[config.mk]
export PLATFORM = ihp-sg13g2
export DESIGN_NAME = bcd_timer_core
export DESIGN_NICKNAME = d
export VERILOG_FILES = /design/src/rtl/bcd_timer_core.sv
export SDC_FILE = /design/constraint.sdc
export NUM_CORES = 1
export LEC_CHECK = 0
export BUFFER_PORTS_ARGS = -buffer_cell sg13g2_buf_2
export CAP_MARGIN = 20
export CORE_UTILIZATION = 60
export DETAILED_ROUTE_END_ITERATION = 8
export GPL_ROUTABILITY_DRIVEN = 0
export PLACE_DENSITY = 0.86
export RECOVER_POWER = 50
export SYNTH_ARGS = -nofsm -noshare
export SYNTH_HDL_FRONTEND = slang
export SYNTH_SLANG_ARGS = --single-unit
[constraint.sdc]
create_clock -name clk -period 2.68 [get_ports clk]
set_input_delay 0.402 -clock clk [delete_from_list [all_inputs] [get_ports clk]]
set_output_delay 0.402 -clock clk [all_outputs]
set_load 0.01 [all_outputs]
[src/rtl/bcd_timer_core.sv]
// bcd_timer_core: MM:SS BCD up/down timer with preset load, start/stop, manual step, expiry and optional auto-reload
module bcd_timer_core #(
    parameter int DIGIT_W      = 4,
    parameter int MIN_TENS_MAX = 5,
    parameter int SEC_TENS_MAX = 5,
    parameter int AUTO_RELOAD  = 0
) (
    input  logic                 clk,
    input  logic                 rst,
    input  logic                 pulse,
    input  logic                 start,
    input  logic                 stop,
    input  logic                 restart,
    input  logic                 load,
    input  logic [4*DIGIT_W-1:0] data_in,
    input  logic                 down,
    input  logic                 increment,
    output logic [DIGIT_W-1:0]   seconds_units,
    output logic [DIGIT_W-1:0]   seconds_tens,
    output logic [DIGIT_W-1:0]   minutes_units,
    output logic [DIGIT_W-1:0]   minutes_tens,
    output logic                 running,
    output logic                 expired,
    output logic                 wrap
);
    typedef enum logic [1:0] {IDLE, RUN, PAUSE, EXPIRED} state_t;
    // per-digit limits, index 3 = minutes tens down to 0 = seconds units
    localparam logic [3:0][DIGIT_W-1:0] LIM = {DIGIT_W'(MIN_TENS_MAX), DIGIT_W'(9),
                                               DIGIT_W'(SEC_TENS_MAX), DIGIT_W'(9)};
    state_t                    state_q, state_d;
    logic [3:0][DIGIT_W-1:0]   cnt_q, cnt_d, pre_q, pre_d, din, up_v, dn_v, clamp_v;
    logic                      mode_q, mode_d, wrap_q, wrap_d;
    logic [4:0]                cy, bw;
    logic                      dir, is_run, can_inc;
    assign din = data_in;
    // carry/borrow chains for a one-second step in either direction, and load clamping
    always_comb begin
        cy = 5'b00001;
        bw = 5'b00001;
        up_v = cnt_q;
        dn_v = cnt_q;
        clamp_v = din;
        for (int i = 0; i < 4; i++) begin
            up_v[i] = cy[i] ? ((cnt_q[i] == LIM[i]) ? '0 : cnt_q[i] + 1'b1) : cnt_q[i];
            dn_v[i] = bw[i] ? ((cnt_q[i] == '0) ? LIM[i] : cnt_q[i] - 1'b1) : cnt_q[i];
            cy[i+1] = cy[i] & (cnt_q[i] == LIM[i]);
            bw[i+1] = bw[i] & (cnt_q[i] == '0);
            clamp_v[i] = (din[i] > LIM[i]) ? LIM[i] : din[i];
        end
    end
    // command decode with priority restart > load > stop > start > pulse/increment
    always_comb begin
        dir = (state_q == IDLE) ? down : mode_q;
        is_run = state_q == RUN;
        can_inc = (state_q == IDLE) || (state_q == PAUSE);
        mode_d = dir;
        state_d = state_q;
        cnt_d = cnt_q;
        pre_d = pre_q;
        wrap_d = 1'b0;
        if (restart) begin
            state_d = IDLE;
            cnt_d = dir ? pre_q : '0;
        end else if (load) begin
            state_d = IDLE;
            cnt_d = clamp_v;
            pre_d = clamp_v;
        end else if (is_run && stop) begin
            state_d = PAUSE;
        end else if (can_inc && start) begin
            state_d = RUN;
        end else if ((is_run && pulse) || (can_inc && increment)) begin
            if (!dir) begin
                cnt_d = up_v;
                wrap_d = cy[4];
            end else if (!bw[4]) begin
                cnt_d = dn_v;
            end else if (is_run) begin
                cnt_d = (AUTO_RELOAD != 0) ? pre_q : cnt_q;
                state_d = (AUTO_RELOAD != 0) ? RUN : EXPIRED;
            end
        end
    end
    // state, count, preset and direction registers
    always_ff @(posedge clk or posedge rst) begin
        if (rst) begin
            state_q <= IDLE;
            cnt_q <= '0;
            pre_q <= '0;
            mode_q <= 1'b0;
            wrap_q <= 1'b0;
        end else begin
            state_q <= state_d;
            cnt_q <= cnt_d;
            pre_q <= pre_d;
            mode_q <= mode_d;
            wrap_q <= wrap_d;
        end
    end
    assign seconds_units = cnt_q[0];
    assign seconds_tens = cnt_q[1];
    assign minutes_units = cnt_q[2];
    assign minutes_tens = cnt_q[3];
    assign running = state_q == RUN;
    assign expired = state_q == EXPIRED;
    assign wrap = wrap_q;
endmodule

==> run summary, run 1 <==
Core Region -> 7030 um^2
Yosys reg bits -> 34
CP arrival -> 1790 ps
Post-CTS Hold Buffers -> 0
most frequent cells in the layout -> buf_1, dfrbpq_1, inv_1
H-tree Lvls -> 3
sequential share of the synthesized area -> 0.383
crit-path max FO -> 7
area post-placement -> 4700 um^2
Max Cap Viol -> 0
min-delay src -> pre_q[6]$_DFFE_PP0P_
Synth Area per Inst -> 14.8 um^2
clock skew -> 3.39 ps
critical path data required time -> 2750 ps
number of global-route vias before repair -> 2394
fmax -> 582 MHz
Metal4 WL -> 451 um
Area growth, synth to finish -> 11.0%
worst relative slew slack -> 0.861
reg-to-reg endpoint -> minutes_units[3]$_DFFE_PP0P_
die height -> 120 um
outcome -> finished clean
Avg Vias per Cell -> 6.69
ANT nets after route -> 0
TritonCTS clock tree -> built
ys flop type -> dfrbpq_1
Skew-Pair Late Insertion Delay -> 220 ps
HP Class -> flip-flop to flip-flop
CP Class -> flip-flop to flip-flop
Placement Setup Slack -> 935 ps
yosys warns -> 1
NumNets Final -> 380
WL Metal2 -> 4.38 mm
initial antenna violation count -> 0
# setup viols final -> 0
Leak -> 159 nW
Max Root-Sink Buffers -> 2
diode count -> 0
Routed WL -> 8.84 mm
gate count of the mapped netlist -> 294
final design area excluding fillers -> 4840 um^2
Slew Viols, Final -> 0
global-route wire length before repair -> 14.5 mm
r2r worst-path depth -> 8
VDD IR-drop max -> 4740 uV
total number of clock tree sinks -> 34
routed len/inst -> 24.6 um
Reg2Reg Launch Point -> state_q[0]$_DFFE_PP0P_
clock period minus worst slack -> 1720 ps
postcts setup bufs -> 0
mapped cell area -> 4350 um^2
hpwl dp -> 6.97 mm
setup repair after global routing missed its margin -> no
I/O pin count -> 44
Worst Hold End -> pre_q[6]$_DFFE_PP0P_
largest net degree at the start of global routing -> 9
cell area power density -> 271 nW/um^2
cts bufs inserted -> 9
Mapped Nets -> 319
Reg clk slew, reported paths -> 40 ps
Starting Density -> 0.620
final global-route overflow total -> 0
die area -> 14400 um^2
Tap Count -> 0
fraction of layout cells with a size suffix above 1 -> 0.145
Initial DRT Pass Iterations -> 4
Worst Hold Slack -> 297 ps
Die X -> 120 um
Yosys cell types -> 36
cts repair resizes -> 0
Worst Setup End Kind -> flip-flop
port bufs -> 43
vias after detailed routing -> 2403
# rows -> 22
setup TNS -> 0 ps
CP Launch Type -> flip-flop
max-fanout violation count -> 0
root buf cell -> buf_4
flop-to-flop setup slack -> 960 ps
gr usage total -> 0.0899
Hold Crit Depth -> 2
setup ws final -> 960 ps
drt first-iter violations -> 192
DR WL Metal3 -> 4.01 mm
final hold violations -> 0
final core utilization -> 0.688
Tcrit/Tclk final -> 0.642
Slew @ Worst Pin -> 349 ps
commonest non-fill, non-tap cell in the layout -> buf_1
DRC Markers -> 0
## layout make-up
type / count / area [um^2]
sequential: 34 / 1670
clock buffer: 9 / 131
fill: 363 / 2190
timing repair buffer: 67 / 541
clock inverter: 6 / 32.7
inverter: 26 / 143
multi-input combinational: 217 / 2320
## power breakdown
part           internal (W)  switching (W)
Clock              0.000130       0.000124
Sequential         0.000749      0.0000364
Combinational      0.000116       0.000155
Total              0.000995       0.000316
## synth_stat cells, types with 5 or more instances
library cell | instances | area (um^2)
mux2_1 | 10 | 181
buf_4 | 6 | 87.1
and2_1 | 14 | 127
nor3_1 | 6 | 54.4
a21oi_1 | 15 | 136
o21ai_1 | 28 | 254
a21o_1 | 13 | 165
nor2b_1 | 5 | 45.4
nand2b_1 | 5 | 45.4
a221oi_1 | 9 | 131
dfrbpq_1 | 34 | 1670
nand4_1 | 11 | 120
buf_1 | 5 | 36.3
nor2_1 | 23 | 167
nand3_1 | 13 | 118
nand2_1 | 14 | 102
a22oi_1 | 20 | 217
inv_1 | 25 | 136
## sequential cells by signal (all words and copies together) (netlist names)
signal and cells:
wrap 1, mode_q 1, seconds_units 4, minutes_units 4, minutes_tens 4, pre_q 14
state_q 2, seconds_tens 4
## critical path: stages (launching register included)
cell      delay, ps
dfrbpq_1        230
nor2_2          100
mux2_1          240
inv_1           130
buf_1           180
mux2_1          200
a221oi_1        250
a21oi_1         120
a221oi_1        110
## how the worst max path moves through the flow
stage / startpoint / endpoint / slack, ps / depth (start not counted)
final: state_q[0]$_DFFE_PP0P_ / minutes_units[3]$_DFFE_PP0P_ / 960 / 8
after global routing: state_q[0]$_DFFE_PP0P_ / minutes_units[3]$_DFFE_PP0P_ / 820 / 8
after CTS: state_q[0]$_DFFE_PP0P_ / minutes_units[3]$_DFFE_PP0P_ / 1020 / 8
after detailed placement: down / minutes_units[3]$_DFFE_PP0P_ / 930 / 9
after global placement: down / minutes_units[1]$_DFFE_PP0P_ / 1010 / 8
after floorplan: down / seconds_tens[1]$_DFFE_PP0P_ / 1350 / 7
## cells by family (layout without fill, tap and decap cells)
logic type                count (synthesis)  in the layout  synth area share
xor gates and xnor gates                  4              4            0.0133
buffers and inverters                    43            108            0.0838
DFF                                      34             34             0.383
AOI/OAI and AO/OA                        86             86             0.211
muxes                                    15             15            0.0688
and+or+nand+nor                         112            112             0.241
## through the flow
step | total power, W | instances
after floorplan | 0.000988 | 294
after CTS | 0.00132 | 359
final | 0.00131 | 359
after global placement | 0.00106 | 344
after detailed placement | 0.00106 | 344
after global routing | 0.00137 | 359
## per-layer routing
| metal | GRT usage | vias up | part of all wire |
|---|---|---|---|
| Metal1 | - | 1216 | - |
| Metal2 | 0.223 | 1095 | 0.49 |
| Metal3 | 0.144 | 92 | 0.45 |
| Metal4 | 0.00199 | 0 | 0.051 |
| Metal5 | 0 | - | 0 |
(Power assumes the default switching activity.)
==> run 2, diff against run 1 <==
Settings changed: CORE_UTILIZATION 60 to 57, PLACE_DENSITY 0.86 to 0.82.
Clock period 2.68 ns to 1.8 ns, I/O delays scaled along.
==> run 2 against run 1 <==
Sequential share of layout area is 0.14 points lower. Cell area is 0.41% higher. First-iteration DRC count is 5.7% lower. Flip-flop and latch count stayed put. Setup slack worse by 750 ps. Non-clock buffer count stayed put. Clock skew is 1.5 ps higher. Largest power group unchanged.
==> run summary, run 2 (synthesized netlist as in run 1, its figures left out) <==
WL Metal2 -> 4.46 mm (+1.9%)
setup ws final -> 211 ps (-749 ps)
Leak -> 169 nW (+5.8%)
critical path data required time -> 1880 ps (-870 ps)
crit-path cells -> nor2_2, mux2_2, inv_1, buf_1, buf_1, nand4_1, nand4_1, a21oi_1, a221oi_1
Critical-path top delay cell -> mux2_2
setup TNS -> 0 ps (unchanged)
postcts setup bufs -> 0 (unchanged)
fmax -> 629 MHz (+8.2%)
CP Launch Type -> flip-flop
commonest non-fill, non-tap cell in the layout -> buf_2
Placement Setup Slack -> 236 ps (-698 ps)
DRC Markers -> 0 (unchanged)
die area -> 15000 um^2 (+3.7%)
diode count -> 0 (unchanged)
most frequent cells in the layout -> buf_2, dfrbpq_1, inv_1
hpwl dp -> 6.90 mm (-0.97%)
cts bufs inserted -> 9 (unchanged)
CP Class -> flip-flop to flip-flop
Slew Viols, Final -> 0 (unchanged)
Metal4 WL -> 242 um (-46%)
Tap Count -> 0 (unchanged)
Routed WL -> 8.69 mm (-1.7%)
max-fanout violation count -> 0 (unchanged)
Tcrit/Tclk final -> 0.883 (+0.241)
critical path's top delay family -> buffers and inverters
number of flip-flops in the largest register -> 14 (unchanged)
Power Internal -> 0.00149 W (+49%)
HP Class -> input pin to flip-flop
Area growth, synth to finish -> 11.5%
I/O pin count -> 44 (unchanged)
cts repair resizes -> 0 (unchanged)
largest reg by FF count -> pre_q
NumNets Final -> 380 (unchanged)
final hold violations -> 0 (unchanged)
Avg Vias per Cell -> 6.47 (-3.3%)
Max Cap Viol -> 0 (unchanged)
routed len/inst -> 24.2 um (-1.7%)
DR WL Metal3 -> 3.99 mm (-0.65%)
TritonCTS clock tree -> built
sw frac -> 0.238 (-0.00282)
die height -> 122 um (+1.8%)
clock period minus worst slack -> 1590 ps (-131 ps)
fillers -> 379 (+4.4%)
Post-CTS Hold Buffers -> 0 (unchanged)
drt first-iter violations -> 181 (-5.7%)
Worst Setup End Kind -> flip-flop
global-route wire length before repair -> 14.4 mm (-0.75%)
VDD IR-drop max -> 2900 uV (-39%)
CP arrival -> 1670 ps (-120 ps)
Reg power frac -> 0.598 (about the same)
Net Sw Power -> 0.000464 W (+47%)
initial antenna violation count -> 0 (unchanged)
outcome -> finished clean
Initial DRT Pass Iterations -> 4 (unchanged)
root buf cell -> buf_4
H-tree Lvls -> 3 (unchanged)
cell area power density -> 402 nW/um^2 (+48%)
setup repair after global routing missed its margin -> no
final global-route overflow total -> 0 (unchanged)
Skew-Pair Late Insertion Delay -> 220 ps (about the same)
clock network power share -> 0.193 (about the same)
Reg clk slew, reported paths -> 40 ps (about the same)
number of global-route vias before repair -> 2361 (-1.4%)
vias after detailed routing -> 2323 (-3.3%)
worst relative slew slack -> 0.875 (+0.0139)
clock skew -> 4.89 ps (+1.50 ps)
fraction of layout cells with a size suffix above 1 -> 0.175 (+0.0306)
# setup viols final -> 0 (unchanged)
Slew @ Worst Pin -> 314 ps (-34.8 ps)
area post-placement -> 4710 um^2 (+0.19%)
Core Region -> 7220 um^2 (+2.8%)
ANT nets after route -> 0 (unchanged)
port bufs -> 43 (unchanged)
final core utilization -> 0.672 (-0.0163)
Starting Density -> 0.603 (-0.0171)
Comb power frac -> 0.209 (+0.002)
# rows -> 22 (unchanged)
gr usage total -> 0.0817 (-0.00823)
Worst Path Buf+Inv -> 3 (+1)
total number of clock tree sinks -> 34 (unchanged)
crit-path max FO -> 8 (+1)
final design area excluding fillers -> 4860 um^2 (+0.41%)
Max Root-Sink Buffers -> 2 (unchanged)
largest net degree at the start of global routing -> 9 (unchanged)
CP peak stage delay -> 250 ps (about the same)
Die X -> 122 um (+1.8%)
## run 2: changes by cell type in the layout (fill, tap and decap cells not counted)
cell	previous run	this run
buf_1	37	27
buf_2	30	40
mux2_2	3	4
mux2_1	11	10
## run 2: power by group through the flow
stage	clock, W	combinational [W]	sequential, W
2_1_floorplan	0	0.000293	0.00118
3_3_place_gp	0	0.000398	0.00118
3_5_place_dp	0	0.000404	0.00118
4_1_cts	0.000384	0.000407	0.00117
5_1_grt	0.000416	0.000454	0.00118
6_report	0.000376	0.000408	0.00117
## run 2: cell type report
cell class	instances	area [um^2]	share of cell area
multi-input cells	217	2320	0.479
repair buffers	67	559	0.115
clock buffers	9	131	0.0269
flip-flops and latches	34	1670	0.343
inverters	26	143	0.0295
clock inverters	6	32.7	0.00673
## run 2: worst paths after layout
kind,end,startpoint,slack [ps],cells past startpoint
max reg2reg,minutes_units[3]$_DFFE_PP0P_,state_q[0]$_DFFE_PP0P_,210,9
min in group asynchronous,pre_q[9]$_DFFE_PP0P_,rst,330,2
min reg2reg,pre_q[12]$_DFFE_PP0P_,pre_q[12]$_DFFE_PP0P_,300,2
max,minutes_units[3]$_DFFE_PP0P_,state_q[0]$_DFFE_PP0P_,210,9
max in group asynchronous,mode_q$_DFF_PP0_,rst,910,4
min,state_q[0]$_DFFE_PP0P_,stop,200,2
## run 2: worst reg2reg max path, stage delays in order (launching register included)
cell and delay, ps:
dfrbpq_1 220, nor2_2 100, mux2_2 250, inv_1 160, buf_1 190, buf_1 130, nand4_1 140, nand4_1 80
a21oi_1 80, a221oi_1 90
## run 2: through the flow
step	total power [W]	instances	hold slack [ps]
after floorplan	0.00147	294	270
after global placement	0.00157	344	284
after detailed placement	0.00158	344	292
after CTS	0.00196	359	187
after global routing	0.00205	359	177
final	0.00195	359	199
## run 2: metal layers
layer / up-vias / track usage / share of wire
Metal1: 1215 / - / -
Metal2: 1041 / 0.203 / 0.51
Metal3: 67 / 0.132 / 0.46
Metal4: 0 / 0 / 0.028
Metal5: - / 0 / 0
==> run 3, diff against run 2 <==
Settings changed: CORE_MARGIN set to 18, CORE_UTILIZATION 57 to 40, PLACE_DENSITY 0.82 to 0.61.
==> run 3 against run 2 <==
Sequential power is essentially flat. Worst hold slack lost 12 ps. Combinational power is essentially flat. Cell area grew 0.64%. Largest power group unchanged.
==> run summary, run 3 (synthesized netlist as in run 1, its figures left out) <==
Worst Setup End Kind -> flip-flop
Starting Density -> 0.412 (-0.191)
number of global-route vias before repair -> 2315 (-1.9%)
vias after detailed routing -> 2319 (-0.17%)
total number of clock tree sinks -> 34 (unchanged)
Area growth, synth to finish -> 12.2%
area post-placement -> 4740 um^2 (+0.62%)
die area -> 19700 um^2 (+31%)
crit-path cells -> nor2_2, mux2_1, inv_1, mux2_1, a221oi_1, a21oi_1, a221oi_1
clock skew -> 4.25 ps (-0.635 ps)
Slew Viols, Final -> 0 (unchanged)
largest net degree at the start of global routing -> 9 (unchanged)
Reg2Reg Launch Point -> state_q[0]$_DFFE_PP0P_
initial antenna violation count -> 0 (unchanged)
Critical-path top delay cell -> a221oi_1
HP Class -> input pin to flip-flop
final design area excluding fillers -> 4890 um^2 (+0.64%)
hpwl dp -> 7.36 mm (+6.6%)
NumNets Final -> 385 (+1.3%)
Core Region -> 10600 um^2 (+46%)
fraction of layout cells with a size suffix above 1 -> 0.165 (-0.0107)
DRC Markers -> 0 (unchanged)
I/O pin count -> 44 (unchanged)
port bufs -> 43 (unchanged)
Max Cap Viol -> 0 (unchanged)
cts repair resizes -> 0 (unchanged)
Tap Count -> 0 (unchanged)
root buf cell -> buf_4
Die X -> 140 um (+15%)
CP peak stage delay -> 310 ps (+60 ps)
drt first-iter violations -> 129 (-29%)
commonest non-fill, non-tap cell in the layout -> buf_2
largest reg by FF count -> pre_q
Max Root-Sink Buffers -> 2 (unchanged)
outcome -> finished clean
most frequent cells in the layout -> buf_2, buf_1, dfrbpq_1
H-tree Lvls -> 3 (unchanged)
fmax -> 607 MHz (-3.5%)
cts bufs inserted -> 9 (unchanged)
cell area power density -> 402 nW/um^2 (about the same)
Routed WL -> 9.28 mm (+6.8%)
setup repair after global routing missed its margin -> no
TritonCTS clock tree -> built
number of flip-flops in the largest register -> 14 (unchanged)
# setup viols final -> 0 (unchanged)
gr usage total -> 0.0679 (-0.0138)
Reg clk slew, reported paths -> 40 ps (about the same)
critical path data required time -> 1880 ps (about the same)
Leak -> 368 nW (+120%)
VDD IR-drop max -> 4090 uV (+41%)
postcts setup bufs -> 0 (unchanged)
min-delay src -> stop
Slew @ Worst Pin -> 347 ps (+33.4 ps)
Worst Setup SP -> state_q[0]$_DFFE_PP0P_
routed len/inst -> 25.5 um (+5.4%)
global-route wire length before repair -> 14.7 mm (+2.7%)
final global-route overflow total -> 0 (unchanged)
setup TNS -> 0 ps (unchanged)
CP Class -> flip-flop to flip-flop
flop-to-flop setup slack -> 150 ps (-60 ps)
Initial DRT Pass Iterations -> 4 (unchanged)
diode count -> 0 (unchanged)
clock period minus worst slack -> 1650 ps (+58.1 ps)
ANT nets after route -> 0 (unchanged)
# rows -> 27 (+23%)
crit-path max FO -> 8 (unchanged)
worst relative slew slack -> 0.862 (-0.0133)
Post-CTS Hold Buffers -> 0 (unchanged)
Tcrit/Tclk final -> 0.915 (+0.0323)
CP Launch Type -> flip-flop
die height -> 140 um (+15%)
CP arrival -> 1730 ps (+60 ps)
Avg Vias per Cell -> 6.37 (-1.5%)
max-fanout violation count -> 0 (unchanged)
final hold violations -> 0 (unchanged)
Skew-Pair Late Insertion Delay -> 220 ps (about the same)
run 3: cell count changes in the layout (fill, tap and decap cells not counted), sizes merged:
cell  delta
buf      +5
run 3: where the power goes:
| part | total [W] | switching (W) | internal [W] |
|---|---|---|---|
| clock network | 0.000387 | 0.000194 | 0.000193 |
| registers | 0.00117 | 0.0000506 | 0.00112 |
| logic | 0.000410 | 0.000230 | 0.000180 |
| total | 0.00196 | 0.000475 | 0.00149 |
run 3: layer usage:
metal | track usage | up-vias | part of all wire | routed length, um
Metal1 | - | 1222 | - | -
Metal4 | 0 | 4 | 0.024 | 226
Metal3 | 0.110 | 49 | 0.46 | 4230
Metal5 | 0 | - | 0.0048 | 45
Metal2 | 0.168 | 1044 | 0.51 | 4780
run 3: layout make-up:
type | count | area [um^2]
clock inverter | 6 | 32.7
fill | 689 | 5700
sequential | 34 | 1670
timing repair buffer | 72 | 591
clock buffer | 9 | 131
multi-input combinational | 217 | 2320
inverter | 26 | 143
run 3: critical path: cells and delay by family (launching register included):
kind                   cells  cell delay [ps]
AO/OA/AOI/OAI              3              550
multiplexers               2              470
flip-flops                 1              220
buffers and inverters      1              170
AND/OR/NAND/NOR            1               90
run 3: through the flow:
step,instances,hold WS [ps],setup slack [ps],power (W),util
after floorplan,294,270,555,0.00147,-
after global routing,364,165,55.1,0.00207,0.462
final,364,187,153,0.00196,0.462
after global placement,349,289,278,0.00159,0.448
after CTS,364,173,213,0.00198,0.463
after detailed placement,349,288,225,0.00159,0.448
run 3: final timing paths:
path	depth (start not counted)	to
min in group asynchronous	2	pre_q[9]$_DFFE_PP0P_
setup / recovery	7	minutes_units[3]$_DFFE_PP0P_
setup reg to reg	7	minutes_units[3]$_DFFE_PP0P_
hold / removal	2	state_q[0]$_DFFE_PP0P_
hold reg to reg	2	pre_q[6]$_DFFE_PP0P_
max in group asynchronous	4	seconds_units[1]$_DFFE_PP0P_
